This design was run with modified .lib files in place of the original ASAP7 PDK's. Gate delays, capacitances and power were changed (see the excerpt below), so these are not the results of the original ASAP7. The PDK's .lef, .gds and wire RC files are unchanged.

<file path="src/rtl/motion_scheduler.sv">
// motion_scheduler: round-robin move scheduler for six stepper motors.
// Each motor has a one-entry target slot. When every motor is calibrated
// and the pulse generator is idle, one pending target is issued to the
// control datapath. The scheduler then tracks Busy to detect the end of
// the move, or a missing or stuck move.
//
// Ports
//   sysclk      : clock, rising edge
//   INIT_n      : asynchronous active-low reset, release synchronized
//   initFlag    : per-motor origin-calibrated flags (all must be set to grant)
//   cmd_valid   : per-motor target request
//   cmd_value   : motor k target at [10k+9:10k]
//   cmd_ready   : per-motor slot empty
//   Busy        : pulse generator active
//   i_Motor     : granted motor index (0..5)
//   Value       : granted target coordinate
//   issue       : one-cycle strobe for a new i_Motor/Value
//   done        : one-cycle per-motor move-complete pulse
//   timeout_err : sticky stuck-Busy flag, cleared only by reset
//   idle        : IDLE state with every slot empty
module motion_scheduler #(
    parameter int unsigned START_TO = 8,
    parameter int unsigned RUN_TO   = 1048575
) (
    input  logic        sysclk,
    input  logic        INIT_n,
    input  logic [5:0]  initFlag,
    input  logic [5:0]  cmd_valid,
    input  logic [59:0] cmd_value,
    output logic [5:0]  cmd_ready,
    input  logic        Busy,
    output logic [3:0]  i_Motor,
    output logic [9:0]  Value,
    output logic        issue,
    output logic [5:0]  done,
    output logic        timeout_err,
    output logic        idle
);

    localparam int unsigned N_MOT     = 6;
    localparam int unsigned VAL_W     = 10;
    localparam int unsigned CNT_W     = 20;
    localparam int unsigned SEL_W     = 3;
    localparam int unsigned ISSUE_CYC = 3;

    localparam logic [CNT_W-1:0] CNT_MAX   = '1;
    localparam logic [CNT_W-1:0] ISSUE_LIM = CNT_W'(ISSUE_CYC - 1);
    localparam logic [CNT_W-1:0] START_LIM = CNT_W'(START_TO - 1);
    localparam logic [CNT_W-1:0] RUN_LIM   = CNT_W'(RUN_TO - 1);

    typedef enum logic [1:0] {
        S_IDLE       = 2'd0,
        S_ISSUE      = 2'd1,
        S_WAIT_START = 2'd2,
        S_WAIT_END   = 2'd3
    } state_t;

    // Reset: asserts asynchronously, releases after two sysclk edges
    logic [1:0] r_rst_sync;
    logic       w_rst_n;

    always_ff @(posedge sysclk or negedge INIT_n) begin
        if (!INIT_n) begin
            r_rst_sync <= '0;
        end else begin
            r_rst_sync <= {r_rst_sync[0], 1'b1};
        end
    end

    assign w_rst_n = r_rst_sync[1];

    state_t                        r_state;
    state_t                        w_state_nxt;
    logic [N_MOT-1:0]              r_slot_full;
    logic [N_MOT-1:0][VAL_W-1:0]   r_slot_val;
    logic [SEL_W-1:0]              r_rr_ptr;
    logic [CNT_W-1:0]              r_cnt;
    logic [CNT_W-1:0]              w_cnt_nxt;
    logic [CNT_W-1:0]              w_cnt_inc;
    logic [SEL_W-1:0]              r_motor;
    logic [VAL_W-1:0]              r_value;
    logic                          r_issue;
    logic [N_MOT-1:0]              r_done;
    logic                          r_timeout;

    logic                          w_any;
    logic [SEL_W-1:0]              w_grant_idx;
    logic [SEL_W-1:0]              w_rr_idx;
    logic                          w_grant;
    logic                          w_done;
    logic                          w_to;

    // Round-robin pick: first full slot at or after the pointer
    always_comb begin
        w_any       = 1'b0;
        w_grant_idx = '0;
        w_rr_idx    = '0;
        for (int i = 0; i < int'(N_MOT); i++) begin
            w_rr_idx = SEL_W'((int'(r_rr_ptr) + i) % int'(N_MOT));
            if (!w_any && r_slot_full[w_rr_idx]) begin
                w_any       = 1'b1;
                w_grant_idx = w_rr_idx;
            end
        end
    end

    // Saturating increment so long moves never wrap the counter
    assign w_cnt_inc = (r_cnt == CNT_MAX) ? r_cnt : r_cnt + CNT_W'(1);

    // State register
    always_ff @(posedge sysclk or negedge w_rst_n) begin
        if (!w_rst_n) begin
            r_state <= S_IDLE;
        end else begin
            r_state <= w_state_nxt;
        end
    end

    // Next state and control strobes
    always_comb begin
        w_state_nxt = r_state;
        w_cnt_nxt   = r_cnt;
        w_grant     = 1'b0;
        w_done      = 1'b0;
        w_to        = 1'b0;
        case (r_state)
            S_IDLE: begin
                if ((&initFlag) && !Busy && w_any) begin
                    w_grant     = 1'b1;
                    w_cnt_nxt   = '0;
                    w_state_nxt = S_ISSUE;
                end
            end
            S_ISSUE: begin
                // hold i_Motor/Value while the control datapath latches them
                if (r_cnt >= ISSUE_LIM) begin
                    w_cnt_nxt   = '0;
                    w_state_nxt = S_WAIT_START;
                end else begin
                    w_cnt_nxt = w_cnt_inc;
                end
            end
            S_WAIT_START: begin
                if (Busy) begin
                    // this edge already saw Busy high once
                    w_cnt_nxt   = CNT_W'(1);
                    w_state_nxt = S_WAIT_END;
                end else if (r_cnt >= START_LIM) begin
                    // no motion generated: zero-displacement move
                    w_done      = 1'b1;
                    w_state_nxt = S_IDLE;
                end else begin
                    w_cnt_nxt = w_cnt_inc;
                end
            end
            S_WAIT_END: begin
                if (!Busy) begin
                    w_done      = 1'b1;
                    w_state_nxt = S_IDLE;
                end else if (r_cnt >= RUN_LIM) begin
                    w_to        = 1'b1;
                    w_state_nxt = S_IDLE;
                end else begin
                    w_cnt_nxt = w_cnt_inc;
                end
            end
            default: begin
                w_state_nxt = S_IDLE;
            end
        endcase
    end

    // Datapath: slots, grant registers, counter and status outputs
    always_ff @(posedge sysclk or negedge w_rst_n) begin
        if (!w_rst_n) begin
            r_slot_full <= '0;
            r_slot_val  <= '0;
            r_rr_ptr    <= '0;
            r_cnt       <= '0;
            r_motor     <= '0;
            r_value     <= '0;
            r_issue     <= 1'b0;
            r_done      <= '0;
            r_timeout   <= 1'b0;
        end else begin
            r_cnt   <= w_cnt_nxt;
            r_issue <= w_grant;
            r_done  <= '0;
            if (w_done) begin
                r_done[r_motor] <= 1'b1;
            end
            if (w_to) begin
                r_timeout <= 1'b1;
            end
            if (w_grant) begin
                r_motor  <= w_grant_idx;
                r_value  <= r_slot_val[w_grant_idx];
                r_rr_ptr <= (w_grant_idx == SEL_W'(N_MOT - 1)) ? '0
                                                               : w_grant_idx + SEL_W'(1);
            end
            // a granted slot is full, so grant-clear and load never collide
            for (int k = 0; k < int'(N_MOT); k++) begin
                if (w_grant && (w_grant_idx == SEL_W'(k))) begin
                    r_slot_full[k] <= 1'b0;
                end else if (cmd_valid[k] && !r_slot_full[k]) begin
                    r_slot_full[k] <= 1'b1;
                    r_slot_val[k]  <= cmd_value[k*VAL_W +: VAL_W];
                end
            end
        end
    end

    assign cmd_ready   = ~r_slot_full;
    assign i_Motor     = {1'b0, r_motor};
    assign Value       = r_value;
    assign issue       = r_issue;
    assign done        = r_done;
    assign timeout_err = r_timeout;
    assign idle        = (r_state == S_IDLE) && (r_slot_full == '0);

endmodule

</file>
<file path="config.mk">
export PLATFORM = asap7
export DESIGN_NAME = motion_scheduler
export DESIGN_NICKNAME = d
export VERILOG_FILES = /design/src/rtl/motion_scheduler.sv
export SDC_FILE = /design/constraint.sdc
export NUM_CORES = 1
export LEC_CHECK = 0
export ABC_AREA = 1
export BUFFER_PORTS_ARGS = -buffer_cell BUFx4_ASAP7_75t_R
export CAP_MARGIN = 40
export CORE_MARGIN = 0.75
export CORE_UTILIZATION = 40
export CORNER = TC
export DETAILED_ROUTE_END_ITERATION = 10
export PLACE_DENSITY_LB_ADDON = 0.08
export SKIP_LAST_GASP = 1
export SLEW_MARGIN = 20
export SYNTH_ARGS = -nofsm -noshare
export SYNTH_HDL_FRONTEND = slang
export SYNTH_SLANG_ARGS = --single-unit
export TC_NLDM_LIB_FILES = /design/modified/asap7sc7p5t_AO_RVT_TT_nldm_211120.lib /design/modified/asap7sc7p5t_INVBUF_RVT_TT_nldm_220122.lib /design/modified/asap7sc7p5t_OA_RVT_TT_nldm_211120.lib /design/modified/asap7sc7p5t_SIMPLE_RVT_TT_nldm_211120.lib /design/modified/asap7sc7p5t_SEQ_RVT_TT_nldm_220123.lib
</file>
<file path="constraint.sdc">
# times in ps, capacitances in fF
create_clock -name sysclk -period 1430 [get_ports sysclk]
set_input_delay 429 -clock sysclk [delete_from_list [all_inputs] [get_ports sysclk]]
set_output_delay 429 -clock sysclk [all_outputs]
set_load 1 [all_outputs]
</file>
<file path="asap7_excerpts/config.mk">
# Some lines of asap7/config.mk
# A value set with ?= is a default, which the design's own settings replace.
export DONT_USE_CELLS          = *x1p*_ASAP7* *xp*_ASAP7*
export DONT_USE_CELLS          += SDF* ICG*
export IO_PLACER_H             ?= M4
export IO_PLACER_V             ?= M5
export PLACE_DENSITY ?= 0.60
export MIN_ROUTING_LAYER       ?= M2
export MIN_CLK_ROUTING_LAYER   ?= M4
export MAX_ROUTING_LAYER       ?= M7
</file>
<file path="asap7_excerpts/tech.lef">
# Some lines of asap7/lef/asap7_tech_1x_201209.lef
LAYER M2
  TYPE ROUTING ;
  DIRECTION HORIZONTAL ;
  WIDTH 0.018 ;
  PITCH 0.045 0.036 ;
END M2
LAYER M3
  TYPE ROUTING ;
  DIRECTION VERTICAL ;
  PITCH 0.036 ;
  WIDTH 0.018 ;
END M3
LAYER M4
  TYPE ROUTING ;
  DIRECTION HORIZONTAL ;
  PITCH 0.048 ;
  WIDTH 0.024 ;
END M4
LAYER M5
  TYPE ROUTING ;
  DIRECTION VERTICAL ;
  PITCH 0.048 ;
  WIDTH 0.024 ;
END M5
LAYER M6
  TYPE ROUTING ;
  DIRECTION HORIZONTAL ;
  PITCH 0.064 ;
  WIDTH 0.032 ;
END M6
LAYER M7
  TYPE ROUTING ;
  DIRECTION VERTICAL ;
  PITCH 0.064 ;
  WIDTH 0.032 ;
  TYPE ROUTING ;
  DIRECTION VERTICAL ;
END M7
# Some lines of asap7/lef/asap7sc7p5t_28_R_1x_220121a.lef
SITE asap7sc7p5t
  CLASS CORE ;
  SIZE 0.054 BY 0.270 ;
END asap7sc7p5t
</file>
<file path="asap7_excerpts/setRC.tcl">
# Some lines of asap7/setRC.tcl
# Resistance in kohm and capacitance in fF, per um of wire. Final timing uses extracted values instead.
set_layer_rc -layer M2 -resistance 4.62311E-02 -capacitance 1.84542E-01
set_layer_rc -layer M3 -resistance 3.63251E-02 -capacitance 1.53955E-01
set_layer_rc -layer M4 -resistance 2.03083E-02 -capacitance 1.89434E-01
set_layer_rc -layer M5 -resistance 1.93005E-02 -capacitance 1.71593E-01
set_layer_rc -layer M6 -resistance 1.18619E-02 -capacitance 1.76146E-01
set_layer_rc -layer M7 -resistance 1.25311E-02 -capacitance 1.47030E-01
set_wire_rc -signal -resistance 3.23151E-02 -capacitance 1.73323E-01
set_wire_rc -clock -resistance 5.13971E-02 -capacitance 1.44549E-01
</file>
<file path="asap7_excerpts/modified/cells.lib">
/* modified .lib (not the original values) */
/* Excerpt of the modified library that the flow read. It holds, for a selection of cell families,
   the type with the most instances after synthesis of the first run. It also covers part of the
   worst setup path after synthesis of the first run. Some of that path's arcs have their delay
   table, with only the index points near the path's slews and loads. Where several tables fit an
   arc's edges, the slowest sets its delay; tables that set no delay on this path are left out. The
   other tables are samples, cut to their first index points. All files have the units and
   conditions of the first. Everything else is left out. */
/* /design/modified/asap7sc7p5t_AO_RVT_TT_nldm_211120.lib (modified) */
library (asap7sc7p5t_AO_RVT_TT_nldm_211120) {
  delay_model : table_lookup;
  capacitive_load_unit (1,ff);
  leakage_power_unit : "1pW";
  time_unit : "1ps";
  voltage_unit : "1V";
  input_threshold_pct_fall : 50;
  input_threshold_pct_rise : 50;
  nom_voltage : 0.7;
  output_threshold_pct_fall : 50;
  output_threshold_pct_rise : 50;
  slew_lower_threshold_pct_fall : 10;
  slew_lower_threshold_pct_rise : 10;
  slew_upper_threshold_pct_fall : 90;
  slew_upper_threshold_pct_rise : 90;
  lu_table_template (delay_template_7x7_x1) {
    variable_1 : input_net_transition;
    variable_2 : total_output_net_capacitance;
  }
  cell (AO21x1_ASAP7_75t_R) {
    area : 0.08748;
    leakage_power () {
      value : 84.9331;
    }
    pin (Y) {
      direction : output;
      function : "(A1 * A2) + (B)";
      max_capacitance : 46.08;
    }
    pin (A1) {
      direction : input;
      capacitance : 0.489302;
    }
    pin (A2) {
      direction : input;
      capacitance : 0.501618;
    }
    pin (B) {
      direction : input;
      capacitance : 0.502249;
    }
  }
  cell (AOI21x1_ASAP7_75t_R) {
    area : 0.11664;
    pin (Y) {
      direction : output;
      function : "(!A1 * !B) + (!A2 * !B)";
      max_capacitance : 23.04;
      timing () {
        related_pin : "B";
        timing_sense : negative_unate;
        timing_type : combinational;
        when : "(A1 * !A2)";
        cell_rise (delay_template_7x7_x1) {
          index_1 ("20, 40, 80");
          index_2 ("1.44, 2.88, 5.76");
          values ( \
            "19.1777, 25.219, 37.2581", \
            "24.9228, 32.193, 44.4109", \
            "32.5106, 42.3051, 57.9366" \
          );
        }
      }
    }
    pin (A1) {
      direction : input;
      capacitance : 0.979018;
    }
    pin (A2) {
      direction : input;
      capacitance : 0.847694;
    }
    pin (B) {
      direction : input;
      capacitance : 0.998246;
    }
  }
}
/* /design/modified/asap7sc7p5t_INVBUF_RVT_TT_nldm_220122.lib (modified) */
library (asap7sc7p5t_INVBUF_RVT_TT_nldm_211120) {
  lu_table_template (delay_template_7x7_x1) {
    variable_1 : input_net_transition;
    variable_2 : total_output_net_capacitance;
  }
  cell (BUFx2_ASAP7_75t_R) {
    area : 0.0729;
    leakage_power () {
      value : 81.8556;
    }
    pin (Y) {
      direction : output;
      function : "A";
      max_capacitance : 92.16;
      timing () {
        related_pin : "A";
        timing_sense : positive_unate;
        timing_type : combinational;
        cell_rise (delay_template_7x7_x1) {
          index_1 ("5, 10");
          index_2 ("1.44, 2.88, 5.76");
          values ( \
            "17.6533, 21.1095, 27.3377", \
            "19.5063, 22.89, 29.2323" \
          );
        }
      }
    }
    pin (A) {
      direction : input;
      capacitance : 0.373995;
    }
  }
  cell (INVx1_ASAP7_75t_R) {
    area : 0.04374;
    leakage_power () {
      value : 51.6704;
    }
    pin (Y) {
      direction : output;
      function : "!A";
      max_capacitance : 46.08;
      timing () {
        related_pin : "A";
        timing_sense : negative_unate;
        timing_type : combinational;
        cell_fall (delay_template_7x7_x1) {
          index_1 ("20, 40, 80");
          index_2 ("0.72, 1.44, 2.88");
          values ( \
            "16.7761, 22.2013, 30.5468", \
            "22.0265, 29.5855, 40.8081", \
            "28.8135, 39.3717, 55.1064" \
          );
        }
      }
    }
    pin (A) {
      direction : input;
      capacitance : 0.613729;
    }
  }
}
/* /design/modified/asap7sc7p5t_OA_RVT_TT_nldm_211120.lib (modified) */
library (asap7sc7p5t_OA_RVT_TT_nldm_211120) {
  lu_table_template (delay_template_7x7_x1) {
    variable_1 : input_net_transition;
    variable_2 : total_output_net_capacitance;
  }
  power_lut_template (power_template_7x7_x1) {
    variable_1 : input_transition_time;
    variable_2 : total_output_net_capacitance;
  }
  cell (OAI21x1_ASAP7_75t_R) {
    area : 0.11664;
    leakage_power () {
      value : 154.094;
    }
    pin (Y) {
      direction : output;
      function : "(!A1 * !A2) + (!B)";
      max_capacitance : 46.08;
      timing () {
        related_pin : "A2";
        timing_sense : negative_unate;
        timing_type : combinational;
        cell_rise (delay_template_7x7_x1) {
          index_1 ("5, 10, 20");
          index_2 ("0.72, 1.44, 2.88, 5.76");
          values ( \
            "9.91891, 12.6416, 18.0447, 28.7536", \
            "11.2233, 13.9535, 19.3759, 30.1128", \
            "13.592, 16.5204, 21.9419, 32.6882" \
          );
        }
      }
      internal_power () {
        related_pin : "B";
        when : "(!A1 * A2)";
        rise_power (power_template_7x7_x1) {
          index_1 ("5, 10, 20");
          index_2 ("0.72, 1.44");
          values ( \
            "0.306014, 0.309301", \
            "0.297101, 0.303053", \
            "0.293227, 0.294967" \
          );
        }
      }
    }
    pin (A1) {
      direction : input;
      capacitance : 0.990036;
    }
    pin (A2) {
      direction : input;
      capacitance : 0.847722;
    }
    pin (B) {
      direction : input;
      capacitance : 1.11311;
    }
  }
}
/* /design/modified/asap7sc7p5t_SIMPLE_RVT_TT_nldm_211120.lib (modified) */
library (asap7sc7p5t_SIMPLE_RVT_TT_nldm_211120) {
  lu_table_template (delay_template_7x7_x1) {
    variable_1 : input_net_transition;
    variable_2 : total_output_net_capacitance;
  }
  power_lut_template (power_template_7x7_x1) {
    variable_1 : input_transition_time;
    variable_2 : total_output_net_capacitance;
  }
  cell (AND2x2_ASAP7_75t_R) {
    area : 0.08748;
    pin (Y) {
      direction : output;
      function : "(A * B)";
      max_capacitance : 92.16;
      timing () {
        related_pin : "B";
        timing_sense : positive_unate;
        timing_type : combinational;
        cell_fall (delay_template_7x7_x1) {
          index_1 ("20, 40, 80, 160");
          index_2 ("1.44, 2.88, 5.76");
          values ( \
            "23.1539, 26.0907, 31.1348", \
            "29.291, 32.3297, 37.3583", \
            "37.935, 41.1723, 46.4912", \
            "50.0694, 53.6888, 59.3986" \
          );
        }
      }
    }
    pin (A) {
      direction : input;
      capacitance : 0.420494;
    }
    pin (B) {
      direction : input;
      capacitance : 0.4579;
    }
  }
  cell (AND3x1_ASAP7_75t_R) {
    area : 0.08748;
    leakage_power () {
      value : 63.4788;
    }
    pin (Y) {
      direction : output;
      function : "(A * B * C)";
      max_capacitance : 46.08;
      internal_power () {
        related_pin : "C";
        rise_power (power_template_7x7_x1) {
          index_1 ("5, 10, 20");
          index_2 ("0.72, 1.44, 2.88");
          values ( \
            "0.0865348, 0.0903096, 0.0943668", \
            "0.0836892, 0.087291, 0.0913725", \
            "0.079494, 0.0827619, 0.0847894" \
          );
        }
      }
    }
    pin (A) {
      direction : input;
      capacitance : 0.513087;
    }
    pin (B) {
      direction : input;
      capacitance : 0.481123;
    }
    pin (C) {
      direction : input;
      capacitance : 0.480492;
    }
  }
  cell (NAND2x1_ASAP7_75t_R) {
    area : 0.08748;
    leakage_power () {
      value : 51.0919;
    }
    pin (Y) {
      direction : output;
      function : "(!A) + (!B)";
      max_capacitance : 46.08;
    }
    pin (A) {
      direction : input;
      capacitance : 0.861459;
    }
    pin (B) {
      direction : input;
      capacitance : 0.861588;
    }
  }
  cell (NAND3x1_ASAP7_75t_R) {
    area : 0.16038;
    pin (Y) {
      direction : output;
      function : "(!A) + (!B) + (!C)";
      max_capacitance : 46.08;
      timing () {
        related_pin : "B";
        timing_sense : negative_unate;
        timing_type : combinational;
        cell_fall (delay_template_7x7_x1) {
          index_1 ("20, 40, 80");
          index_2 ("0.72, 1.44, 2.88");
          values ( \
            "14.3789, 17.3354, 22.6562", \
            "17.5921, 21.289, 27.5206", \
            "21.2929, 26.3128, 34.535" \
          );
        }
      }
    }
    pin (A) {
      direction : input;
      capacitance : 1.12541;
    }
    pin (B) {
      direction : input;
      capacitance : 1.09649;
    }
    pin (C) {
      direction : input;
      capacitance : 1.05096;
    }
  }
  cell (NOR2x1_ASAP7_75t_R) {
    area : 0.08748;
    leakage_power () {
      value : 77.139;
    }
    pin (Y) {
      direction : output;
      function : "(!A * !B)";
      max_capacitance : 46.08;
    }
    pin (A) {
      direction : input;
      capacitance : 0.871183;
    }
    pin (B) {
      direction : input;
      capacitance : 0.884947;
    }
  }
  cell (NOR3x1_ASAP7_75t_R) {
    area : 0.16038;
    pin (Y) {
      direction : output;
      function : "(!A * !B * !C)";
      max_capacitance : 46.08;
      timing () {
        related_pin : "A";
        timing_sense : negative_unate;
        timing_type : combinational;
        cell_rise (delay_template_7x7_x1) {
          index_1 ("10, 20");
          index_2 ("0.72, 1.44, 2.88");
          values ( \
            "15.8703, 20.5069, 29.2052", \
            "19.4894, 24.8215, 33.557" \
          );
        }
      }
    }
    pin (A) {
      direction : input;
      capacitance : 1.14478;
    }
    pin (B) {
      direction : input;
      capacitance : 1.11204;
    }
    pin (C) {
      direction : input;
      capacitance : 1.07462;
    }
  }
  cell (OR3x1_ASAP7_75t_R) {
    area : 0.08748;
    leakage_power () {
      value : 55.3204;
    }
    pin (Y) {
      direction : output;
      function : "(A) + (B) + (C)";
      max_capacitance : 46.08;
      timing () {
        related_pin : "A";
        timing_sense : positive_unate;
        timing_type : combinational;
        cell_rise (delay_template_7x7_x1) {
          index_1 ("5, 10, 20");
          index_2 ("0.72, 1.44");
          values ( \
            "16.3648, 20.1289", \
            "18.4259, 22.1829", \
            "21.9621, 25.7283" \
          );
        }
      }
    }
    pin (A) {
      direction : input;
      capacitance : 0.467292;
    }
    pin (B) {
      direction : input;
      capacitance : 0.436919;
    }
    pin (C) {
      direction : input;
      capacitance : 0.437145;
    }
  }
  cell (TIEHIx1_ASAP7_75t_R) {
    area : 0.04374;
    leakage_power () {
      value : 0.710235;
    }
    pin (H) {
      direction : output;
      function : "1";
    }
  }
  cell (XOR2x2_ASAP7_75t_R) {
    area : 0.16038;
    leakage_power () {
      value : 169.899;
    }
    pin (Y) {
      direction : output;
      function : "(A * !B) + (!A * B)";
      max_capacitance : 92.16;
      timing () {
        related_pin : "A";
        timing_sense : positive_unate;
        timing_type : combinational;
        when : "!B";
        cell_rise (delay_template_7x7_x1) {
          index_1 ("5, 10, 20");
          index_2 ("1.44, 2.88, 5.76");
          values ( \
            "30.6844, 35.8884, 44.8071", \
            "32.2913, 37.4917, 46.4103", \
            "35.2708, 40.4469, 49.3344" \
          );
        }
      }
    }
    pin (A) {
      direction : input;
      capacitance : 0.79192;
    }
    pin (B) {
      direction : input;
      capacitance : 0.835947;
    }
  }
}
/* /design/modified/asap7sc7p5t_SEQ_RVT_TT_nldm_220123.lib (modified) */
library (asap7sc7p5t_SEQ_RVT_TT_nldm_220123) {
  lu_table_template (delay_template_7x7) {
    variable_1 : input_net_transition;
    variable_2 : total_output_net_capacitance;
  }
  power_lut_template (passive_power_template_7x1) {
    variable_1 : input_transition_time;
  }
  cell (DFFASRHQNx1_ASAP7_75t_R) {
    area : 0.37908;
    leakage_power () {
      value : 242.386;
    }
    pin (QN) {
      direction : output;
      function : "IQN";
      max_capacitance : 46.08;
      timing () {
        related_pin : "CLK";
        timing_sense : non_unate;
        timing_type : rising_edge;
        cell_rise (delay_template_7x7) {
          index_1 ("5, 10");
          index_2 ("1.44, 2.88");
          values ( \
            "77.3675, 89.0522", \
            "79.728, 91.4206" \
          );
        }
      }
    }
    pin (CLK) {
      direction : input;
      capacitance : 0.41198;
      internal_power () {
        when : "(!D * !RESETN * !SETN * !QN)";
        rise_power (passive_power_template_7x1) {
          index_1 ("5, 10, 20");
          values ( \
            "0.250993, 0.248262, 0.243674" \
          );
        }
      }
    }
    pin (D) {
      direction : input;
      capacitance : 0.499894;
    }
    pin (RESETN) {
      direction : input;
      capacitance : 0.658413;
    }
    pin (SETN) {
      direction : input;
      capacitance : 0.960711;
    }
    ff (IQN,IQNN) {
      clear : "!SETN";
      clocked_on : "CLK";
      next_state : "!D";
      preset : "!RESETN";
    }
  }
}
</file>
(results with the modified .lib)
* The excerpt's cells in the synthesized netlist of the first run
** Cells by type
- INVx1 :: number 126, total area 5.511 µm²
- DFFASRHQNx1 :: number 114, total area 43.215 µm²
- AND3x1 :: number 91, total area 7.961 µm²
- AO21x1 :: number 88, total area 7.698 µm²
- OAI21x1 :: number 70, total area 8.165 µm²
- AOI21x1 :: number 50, total area 5.832 µm²
- NAND2x1 :: number 45, total area 3.937 µm²
- AND2x2 :: number 43, total area 3.762 µm²
- NAND3x1 :: number 35, total area 5.613 µm²
- BUFx2 :: number 32, total area 2.333 µm²
- NOR2x1 :: number 21, total area 1.837 µm²
- XOR2x2 :: number 6, total area 0.962 µm²
- OR3x1 :: number 5, total area 0.437 µm²
- NOR3x1 :: number 2, total area 0.321 µm²
- TIEHIx1 :: number 1, total area 0.044 µm²
- other types (24) :: number 75, total area 9.069 µm²
- all cells :: number 804, total area 106.696 µm²

* Worst setup path after synthesis of the first run, arc by arc
No wires, ideal clock.
** Start of the path
- Path type :: register -> output
- Launch clock arrival :: 0.0 ps
** Arcs
- DFFASRHQNx1 :: pins CLK to QN, transitions rise to rise, slew at the input 0.0 ps, fanout 4, load 2.85 fF, arc delay 86.4 ps
- INVx1 :: pins A to Y, transitions rise to fall, slew at the input 53.5 ps, fanout 4, load 2.25 fF, arc delay 40.1 ps
- AND2x2 :: pins B to Y, transitions fall to fall, slew at the input 45.0 ps, fanout 1, load 0.85 fF, arc delay 29.1 ps
- OAI21x1 :: pins A2 to Y, transitions fall to rise, slew at the input 8.8 ps, fanout 2, load 2.21 fF, arc delay 16.5 ps
- NAND3x1 :: pins B to Y, transitions rise to fall, slew at the input 28.1 ps, fanout 2, load 2.18 fF, arc delay 21.8 ps
- AOI21x1 :: pins B to Y, transitions fall to rise, slew at the input 26.0 ps, fanout 5, load 3.18 fF, arc delay 28.6 ps
- AND4x2 :: pins A to Y, transitions rise to rise, slew at the input 39.3 ps, fanout 5, load 5.02 fF, arc delay 49.8 ps
- INVx3 :: pins A to Y, transitions rise to fall, slew at the input 31.2 ps, fanout 2, load 1.64 fF, arc delay 17.0 ps
- NOR3x1 :: pins A to Y, transitions fall to rise, slew at the input 18.0 ps, fanout 1, load 1.00 fF, arc delay 20.8 ps
** End of the path
- Arrival time :: 310.1 ps
- Required time :: 1001.0 ps
- Path slack :: 690.9 ps

(results with the modified .lib)
==> impl_results.md, run 1 <==
* Status: completed
* RR Endpoint: r_slot_full[5]
* Unique masters post-synth at 39
* Clock share of power at 0.291
* Critical path, cell by cell: INVx1, AND2x2, OAI21x1, NAND3x1, AOI21x1, AND4x2, INVx3, NOR3x1, BUFx4
* P_int at 162 µW
* Crit path largest cell delay at 131 ps
* Skew-Pair Late Insertion Delay at 77 ps
* Area grow syn2layout at 19.6%
* Fin util at 0.483
* Adder-Cell Fraction of Synth Area at 0
* Ys flop type: DFFASRHQNx1
* Synth cell count leaders: INVx1 (126), DFFASRHQNx1 (114), AND3x1 (91)
* Row count at 60
* Pre-CTS WS at 577 ps
* FMAX at 1070 MHz
* Type of the tightest min-delay check: reg2reg
* Worst Reg-to-Reg Cells at 13
* CP max FO at 13
* CP max-delay cell: DFFASRHQNx1
* Share of layout cells above drive strength 1 at 0.220
* Xor/xnor cell area share of the yosys netlist at 0.0123
* Sequential share of the synthesized area at 0.405
* Root Buffer Master: BUFx4
* Fin Setup TNS at 0 ps
* Register bit total from synthesis at 114
* Fin. Hold Viols at 0
* Mapped Area at 107 µm²
* Via density at 6.70
* Largest net degree at the start of global routing at 113
* DR WL/cell at 2.00 µm
* Number of global-route vias before repair at 7048
* Setup skew after layout at 4.94 ps
* Flop2flop setup slack at 778 ps
* Die Ht at 17.8 µm
* CP top delay family: simple AND/OR/NAND/NOR gates
* Sequential power share at 0.228
* Post-synthesis compound-gate area fraction at 0.238
* I/O pin count at 104
* Top-count cell post-synth: INVx1
* Post-DP HPWL at 1680 µm
* HP Start: r_rst_sync[0]
* Post-route clock period utilization at 0.654
* Area leader, netlist: DFFASRHQNx1
* Top post-synthesis cells by area: DFFASRHQNx1 (41%), OAI21x1 (7.7%), AND3x1 (7.5%), AO21x1 (7.2%), AOI21x1 (5.5%)
* Postcts setup bufs at 0
* Max Cap Viol at 0
* Largest family of logic cells by synthesized area: simple AND/OR/NAND/NOR gates
* Relative slew margins at 0.382
* Sw power at 146 µW
* CP Class: reg2out
* Initial drt markers at 181
* Stages on worst setup path at 9
* Reg2reg start: r_slot_full[2]
* N_diodes at 0
* Die width at 17.8 µm
* Resize count post-CTS at 0
* Unrepaired setup endpoints after global routing: no
* Syn Inst Count at 804
* Simple-gate share of the synthesized area at 0.253
* Total congestion overflow at 0
* Hold-fix buffers at CTS at 0
* CP required at 1001 ps
* Final GP Congestion at 0.567
* Total clock sinks at 114
* CP arrival at 507 ps
* Max-slew violation count at 0
* Ys Warns at 1
* Hold EP: r_rst_sync[1]
* First-pass GRT wire length at 3620 µm
* Peak VDD IR at 1310 µV
* Layout Nets at 1077
* Fin crit period at 936 ps
* H-tree Lvls at 4
* Worst-margin pin slew at 198 ps
* Worst-path clk slew at 15 ps
* Core area at 264 µm²
* Drt first pass iters at 3
* Placed Cells incl. Taps at 1103
* Mean Syn Cell Area at 0.133 µm²
* Final setup vio count at 0
* CTS buffer count at 17
* Die ar. at 318 µm²
* CTS tree: done
* Routed vias at 7604
* Buffers & Inverters on Critical Path at 3
* Final Non-Filler Cells at 1135
* Post-route setup slack at 494 ps
* DR DRC count at 0
* DRT antenna net count at 0
* Initial Util at 0.404
* Gr usage total at 0.0880
* Detailed Route WL at 2270 µm
* Net Sw Frac at 0.474
* Post-synth ARST share at 1.00
* Leakage at 76.0 nW
* Startpoint class of the critical path: flop
* Number of buffers inserted by port buffering at 102
* Worst hold path depth at 1
* Clk buf depth at 2
* Share of the synthesized area in the top cell type at 0.405
* Pwr Density at 2410 nW/µm²
* Comb power frac at 0.481
* Type of destination of the critical path: primary output
cells in the final DEF (no fill, tap or decap), drive strengths merged, types with 4 or more instances in the layout:
cell,count
AOI22,5
TIEHI,115
NOR2,24
AND5,4
AO22,7
DFFASRHQN,114
NAND2,50
AND2,46
AND4,9
INV,145
BUF,128
AOI21,50
XOR2,7
OR3,5
AO21,89
OA21,11
AND3,92
OAI21,70
NAND3,35
cell type report:
type | count | area (µm²)
fillers | 1416 | 137
well taps | 120 | 3.50
clock inverters | 13 | 1.17
tie cells | 116 | 5.07
repair buffers | 109 | 11.4
flip-flops and latches | 114 | 43.2
multi-input cells | 512 | 53.6
inverters | 132 | 5.92
clock buffers | 19 | 3.66
state kept, by name, indices dropped and copies added (netlist names):
name,flops
r_rst_sync,2
issue,1
timeout_err,1
r_motor,3
r_slot_val,60
r_rr_ptr,3
r_slot_full,6
Value,10
r_state,2
done,6
r_cnt,20
worst max-delay path by stage:
stage                         from  endpoint  slack, ps
global route        r_slot_full[2]      idle        467
global placement    r_slot_full[4]      idle        581
detailed placement  r_slot_full[2]      idle        577
CTS                 r_slot_full[2]      idle        491
finish              r_slot_full[2]      idle        494
floorplan           r_slot_full[2]      idle        691
through the flow:
stage	total power, mW	hold slack [ps]	instance area (µm²)
finish	0.308	66.5	128
floorplan	0.202	68.9	112
CTS	0.311	67.4	128
global route	0.322	69.0	128
global placement	0.221	69.5	123
detailed placement	0.221	70.2	123
power groups by stage:
stage	Clock [mW]	Combinational [mW]	Sequential, mW
detailed placement	0	0.149	0.0715
global route	0.0944	0.157	0.0708
CTS	0.0913	0.149	0.0703
finish	0.0895	0.148	0.0702
global placement	0	0.149	0.0715
floorplan	0	0.133	0.0691
kinds of logic after synthesis:
kind of cell,count (synthesis)
AOI/OAI and AO/OA,237
xor gates and xnor gates,8
buffers and inverters,176
DFF,114
other,2
and+or+nand+nor,267
per-layer routing:
layer / GRT usage / wire, µm / share of wire / vias to the layer above
M7: 0 / 0 / 0 / -
M6: 0 / 0 / 0 / 0
M5: 0.0235 / 60 / 0.026 / 0
M4: 0.0225 / 153 / 0.067 / 63
M3: 0.163 / 1050 / 0.46 / 301
M2: 0.225 / 1000 / 0.44 / 4300
M1: - / - / - / 2940
Power figures use the tool's default switching activity.
==> run 2, diff against run 1 <==
==> constraint.sdc (replaced) <==
# times in ps, capacitances in fF
create_clock -name sysclk -period 827 [get_ports sysclk]
set_input_delay 248.1 -clock sysclk [delete_from_list [all_inputs] [get_ports sysclk]]
set_output_delay 248.1 -clock sysclk [all_outputs]
set_load 1 [all_outputs]
(results with the modified .lib)
==> impl_results.md, run 2 (synthesis gave the netlist of run 1 again) <==
* Status: completed
* Layout Nets at 1078 (+0.093%)
* Pre-CTS WS at 154 ps (-422 ps)
* Worst hold path depth at 1 (unchanged)
* Final GP Congestion at 0.550 (-3.0%)
* Clk buf depth at 2 (unchanged)
* WL M2 at 1010 µm (+1.0%)
* DR WL/cell at 2.00 µm (-0.13%)
* Peak VDD IR at 1970 µV (+51%)
* Total congestion overflow at 0 (unchanged)
* Buffers & Inverters on Critical Path at 3 (unchanged)
* H-tree Lvls at 4 (unchanged)
* Detail Route M4 WL at 150 µm (-2.0%)
* Type of destination of the critical path: primary output
* Resize count post-CTS at 0 (unchanged)
* Relative slew margins at 0.371 (-0.0106)
* CTS buffer count at 17 (unchanged)
* Die Ht at 17.8 µm (unchanged)
* Fin crit period at 753 ps
* Leakage at 77.4 nW (+1.8%)
* Routed wl M3 at 1050 µm (-0.66%)
* Number of buffers inserted by port buffering at 102 (unchanged)
* Drt first pass iters at 3 (unchanged)
* Via density at 6.62 (-1.1%)
* Skew-Pair Late Insertion Delay at 80 ps (+3 ps)
* Fin. Hold Viols at 0 (unchanged)
* Postcts setup bufs at 0 (unchanged)
* Design Area, Final at 129 µm² (+1.2%)
* Pwr Density at 4390 nW/µm² (+82%)
* DR DRC count at 0 (unchanged)
* Largest net degree at the start of global routing at 69 (-39%)
* Max Cap Viol at 0 (unchanged)
* Final setup vio count at 0 (unchanged)
* Initial Util at 0.404 (unchanged)
* CP top delay family: simple AND/OR/NAND/NOR gates
* Startpoint class of the critical path: flop
* Unrepaired setup endpoints after global routing: no
* Most common cell after layout, fill and taps aside: INVx1
* CTS tree: done
* DRT antenna net count at 0 (unchanged)
* Most frequent cells in the layout: INVx1 (125), TIEHIx1 (115), DFFASRHQNx1 (114)
* WHS at 67.4 ps (+0.933 ps)
* CP max-delay cell: DFFASRHQNx1
* Largest register FFs at 60 (unchanged)
* Die width at 17.8 µm (unchanged)
* Root Buffer Master: BUFx4
* Row count at 60 (unchanged)
* Post-DP HPWL at 1680 µm (+0.41%)
* Hold EP: r_rst_sync[1]
* CP max FO at 13 (unchanged)
* Detailed Route WL at 2270 µm (-0.13%)
* Post-route setup slack at 74.1 ps (-420 ps)
* HP Start: r_rst_sync[0]
* CP required at 579 ps (-422 ps)
* CP Class: reg2out
* Number of global-route vias before repair at 6956 (-1.3%)
* N_diodes at 0 (unchanged)
* Reg2reg start: r_slot_full[2]
* Core area at 264 µm² (unchanged)
* Worst-path clk slew at 13 ps (about the same)
* Worst Reg-to-Reg Cells at 11 (-2)
* Area after DPL at 123 µm² (+0.12%)
* Routed vias at 7519 (-1.1%)
* Crit path largest cell delay at 127 ps (-3 ps)
* Fin Setup TNS at 0 ps (unchanged)
* Hold-fix buffers at CTS at 0 (unchanged)
* Total clock sinks at 114 (unchanged)
* First-pass GRT wire length at 3570 µm (-1.3%)
* Share of layout cells above drive strength 1 at 0.220 (unchanged)
* CP arrival at 505 ps (-2 ps)
* RR Endpoint: r_cnt[17]
* Worst-margin pin slew at 201 ps (+3.38 ps)
* Die ar. at 318 µm² (unchanged)
* Type of the tightest min-delay check: reg2reg
* Max-slew violation count at 0 (unchanged)
* Stages on worst setup path at 9 (unchanged)
* FMAX at 1330 MHz
* Setup skew after layout at 6.26 ps (+1.31 ps)
* Area grow syn2layout at 21.1%
* Initial drt markers at 89 (-51%)
* Post-route clock period utilization at 0.910
* Gr usage total at 0.0875 (-0.000420)
* Flop2flop setup slack at 192 ps (-587 ps)
* Critical path, cell by cell: INVx1, AND2x2, OAI21x1, NAND3x1, AOI21x1, AND4x2, INVx3, NOR3x1, BUFx4
* Biggest register: r_slot_val
* I/O pin count at 104 (unchanged)
[run 2: cell count changes in the layout (fill, tap and decap cells not counted)]
cell and change:
BUFx6f +4, INVx5 -2, INVx4 -6, BUFx3 +1
BUFx24 +4, INVx6 -1
[run 2: worst max-delay path by stage]
stage,from,end
floorplan,r_slot_full[2],idle
global placement,r_slot_full[2],idle
detailed placement,r_slot_full[2],idle
CTS,r_slot_full[2],idle
global route,r_slot_full[2],idle
finish,r_slot_full[2],idle
[run 2: area by class of cell]
cell class / instances / area [µm²]
multi-input combinational: 512 / 53.6
sequential: 114 / 43.2
tap: 120 / 3.50
inverter: 132 / 5.92
clock inverter: 4 / 0.321
clock buffer: 27 / 5.93
fill: 1452 / 135
tie: 116 / 5.07
timing repair buffer: 110 / 11.6
[run 2: layer usage]
metal  part of all wire  up-vias  track usage
M7                    0        -            0
M6                    0        0            0
M5                0.025        0       0.0220
M4                0.066       65       0.0278
M3                 0.46      307        0.160
M2                 0.45     4205        0.223
M1                    -     2942            -
[run 2: metrics by stage]
stage	total power [mW]	std cells	util
final	0.566	1135	0.489
after global routing	0.590	1135	0.489
after CTS	0.570	1135	0.489
after detailed placement	0.380	1104	0.465
after global placement	0.381	1103	0.465
after floorplan	0.349	918	-
[run 2: worst reg2reg max path, stage by stage (launching register included)]
cell	delay [ps]
DFFASRHQNx1	127
INVx1	68
AND2x2	38
OAI21x1	17
NAND3x1	25
AOI21x1	31
AND4x2	52
INVx3	19
OA21x2	35
OAI21x1	74
INVx2	91
OAI22x1	27
[run 2: report_power, final]
group / switching [mW] / internal, mW / leakage, nW
sequential: 0.00902 / 0.112 / 14.3
clock: 0.0644 / 0.125 / 5.77
combinational: 0.171 / 0.0844 / 57.3
==> run 3, diff against run 2 <==
--- a/config.mk
+++ b/config.mk
@@ -5,7 +5,7 @@
 export SDC_FILE = /design/constraint.sdc
 export NUM_CORES = 1
 export LEC_CHECK = 0
-export ABC_AREA = 1
+export ABC_AREA = 0
 export BUFFER_PORTS_ARGS = -buffer_cell BUFx4_ASAP7_75t_R
 export CAP_MARGIN = 40
 export CORE_MARGIN = 0.75
(results with the modified .lib)
==> impl_results.md, run 3 <==
* Final setup vio count at 0 (unchanged)
* Largest register FFs at 60 (unchanged)
* Skew-Pair Late Insertion Delay at 77 ps (-3 ps)
* Die width at 17.1 µm (-4.2%)
* Top post-synthesis cells by area: DFFASRHQNx1 (45%), AO21x1 (7.5%), NOR2x1 (6.7%), OAI21x1 (5.4%), BUFx2 (3.5%)
* Post-route clock period utilization at 0.967 (+0.0567)
* Peak VDD IR at 1990 µV (+0.62%)
* CTS tree: done
* Setup skew after layout at 5.96 ps (-0.301 ps)
* Worst-path clk slew at 17 ps (+3 ps)
* Detailed Route WL at 2250 µm (-0.62%)
* CP max-delay cell: DFFASRHQNx1
* Hold EP: r_rst_sync[1]
* I/O pin count at 104 (unchanged)
* Die ar. at 292 µm² (-8.3%)
* Fin. Hold Viols at 0 (unchanged)
* Highest Signal Layer: M5
* CP max FO at 15 (+2)
* Fin crit period at 800 ps (+46.9 ps)
* H-tree Lvls at 4 (unchanged)
* Total clock sinks at 114 (unchanged)
* Post-DP HPWL at 1630 µm (-3.1%)
* Relative slew margins at 0.123 (-0.248)
* Core area at 239 µm² (-9.4%)
* Detail Route M4 WL at 182 µm (+21%)
* Clk buf depth at 2 (unchanged)
* Unique masters post-synth at 39 (unchanged)
* Sequential share of the synthesized area at 0.445 (+0.0401)
* CP top delay family: simple AND/OR/NAND/NOR gates
* Initial Util at 0.406 (+0.00178)
* Unrepaired setup endpoints after global routing: no
* Type of destination of the critical path: primary output
* Top-count cell post-synth: DFFASRHQNx1
* Fillers at 1270 (-13%)
* Area grow syn2layout at 21.8%
* Share of layout cells above drive strength 1 at 0.249 (+0.0297)
* Ys flop type: DFFASRHQNx1
* N_diodes at 0 (unchanged)
* WL M2 at 907 µm (-10%)
* Fin Setup TNS at 0 ps (unchanged)
* DR WL/cell at 2.19 µm (+9.7%)
* WHS at 70.4 ps (+3.02 ps)
* Ys Warns at 1 (unchanged)
* Most common cell after layout, fill and taps aside: TIEHIx1
* Stages on worst setup path at 8 (-1)
* Via density at 7.21 (+8.8%)
* Startpoint class of the critical path: flop
* Leakage at 71.6 nW (-7.5%)
* Area leader, netlist: DFFASRHQNx1
* Gr usage total at 0.0956 (+0.00805)
* Synth cell count leaders: DFFASRHQNx1 (114), AO21x1 (83), INVx1 (76)
* CP arrival at 552 ps (+47 ps)
* Max Cap Viol at 0 (unchanged)
* Worst hold path depth at 1 (unchanged)
* Mean Syn Cell Area at 0.136 µm² (+2.8%)
* Worst-margin pin slew at 281 ps (+79.5 ps)
* DRT antenna net count at 0 (unchanged)
* Post-synth ARST share at 1.00 (unchanged)
* Reg2reg start: r_rr_ptr[1]
* Routed wl M3 at 1100 µm (+5.2%)
* Share of the synthesized area in the top cell type at 0.445 (+0.0401)
* First-pass GRT wire length at 3510 µm (-1.8%)
* Layout Nets at 976 (-9.5%)
* Initial drt markers at 140 (+57%)
* CTS buffer count at 17 (unchanged)
* Max-slew violation count at 0 (unchanged)
* Type of the tightest min-delay check: reg2reg
* Largest net degree at the start of global routing at 113 (+64%)
* Biggest register: r_slot_val
* DR DRC count at 0 (unchanged)
* Root Buffer Master: BUFx4
* Buffers & Inverters on Critical Path at 3 (unchanged)
* Crit path largest cell delay at 142 ps (+14 ps)
* FMAX at 1250 MHz (-5.9%)
* Row count at 57 (-5.0%)
* Flop2flop setup slack at 180 ps (-12 ps)
* Routed vias at 7412 (-1.4%)
* RR Endpoint: Value[9]
* Worst Reg-to-Reg Cells at 12 (+1)
* HP Start: r_rst_sync[0]
* Critical path, cell by cell: INVx2, OA21x2, OR4x1, AO21x1, OR5x1, OR3x1, INVx1, BUFx4
* Final GP Congestion at 0.561 (+2.1%)
* Status: completed
* Pwr Density at 5280 nW/µm² (+20%)
* Total congestion overflow at 0 (unchanged)
* Drt first pass iters at 4 (+1)
* Die Ht at 17.1 µm (-4.2%)
* Mapped Area at 97.1 µm² (-9.0%)
* Number of global-route vias before repair at 6857 (-1.4%)
* CP required at 579 ps (about the same)
* Number of buffers inserted by port buffering at 102 (unchanged)
* Register bit total from synthesis at 114 (unchanged)
* CP Class: reg2out
* Syn Inst Count at 712 (-11%)
* Most frequent cells in the layout: TIEHIx1 (115), DFFASRHQNx1 (114), BUFx4 (103)
run 3: through the flow:
stage / instances / utilization / worst slack [ps] / total power [mW] / instance area, µm²
floorplan: 826 / - / 223 / 0.415 / 102
global placement: 996 / 0.471 / 85.5 / 0.453 / 113
detailed placement: 996 / 0.471 / 78.6 / 0.456 / 113
CTS: 1028 / 0.494 / 25.8 / 0.625 / 118
global route: 1028 / 0.494 / 2.98 / 0.647 / 118
finish: 1028 / 0.494 / 27.2 / 0.624 / 118
run 3: area by class of cell:
cell class              instances  area, µm²  area share
clock buffers                  20       4.33      0.0366
tie cells                     116       5.07      0.0429
multi-input cells             465       46.3       0.392
inverters                      78       3.50      0.0296
flip-flops and latches        114       43.2       0.365
repair buffers                109       11.4      0.0967
well taps                     114       3.32      0.0281
clock inverters                12       1.08     0.00912
run 3: what timing repair did:
item	CTS	global route
hold buffers	0	0
resized for setup	1	0
setup endpoints to repair	1	0
setup buffers	0	0
run 3: report_power, final:
| group | internal (mW) | total (mW) | switching [mW] |
|---|---|---|---|
| registers | 0.159 | 0.184 | 0.0248 |
| clock network | 0.0984 | 0.169 | 0.0703 |
| logic | 0.127 | 0.271 | 0.145 |
| total | 0.384 | 0.624 | 0.240 |
run 3: metal layers:
metal,track usage,up-vias
M7,0,-
M6,0,0
M5,0.0227,0
M4,0.0257,70
M3,0.188,463
M2,0.233,4151
M1,-,2728
run 3: worst max-delay path by stage:
stage	from	endpoint	slack [ps]
global placement	r_rr_ptr[1]	idle	86
CTS	r_rr_ptr[1]	idle	26
floorplan	r_rr_ptr[0]	idle	223
global route	r_rr_ptr[1]	idle	3
detailed placement	r_rr_ptr[1]	idle	79
finish	r_rr_ptr[1]	idle	27
run 3: cells by family after synthesis:
kind of cell,Yosys count,share of synthesized area
other cells,2,0.000901
buf+inv,131,0.0770
fa+ha+maj,1,0.00135
compound gates,208,0.232
simple gates,254,0.240
flops,114,0.445
xor+xnor,2,0.00345
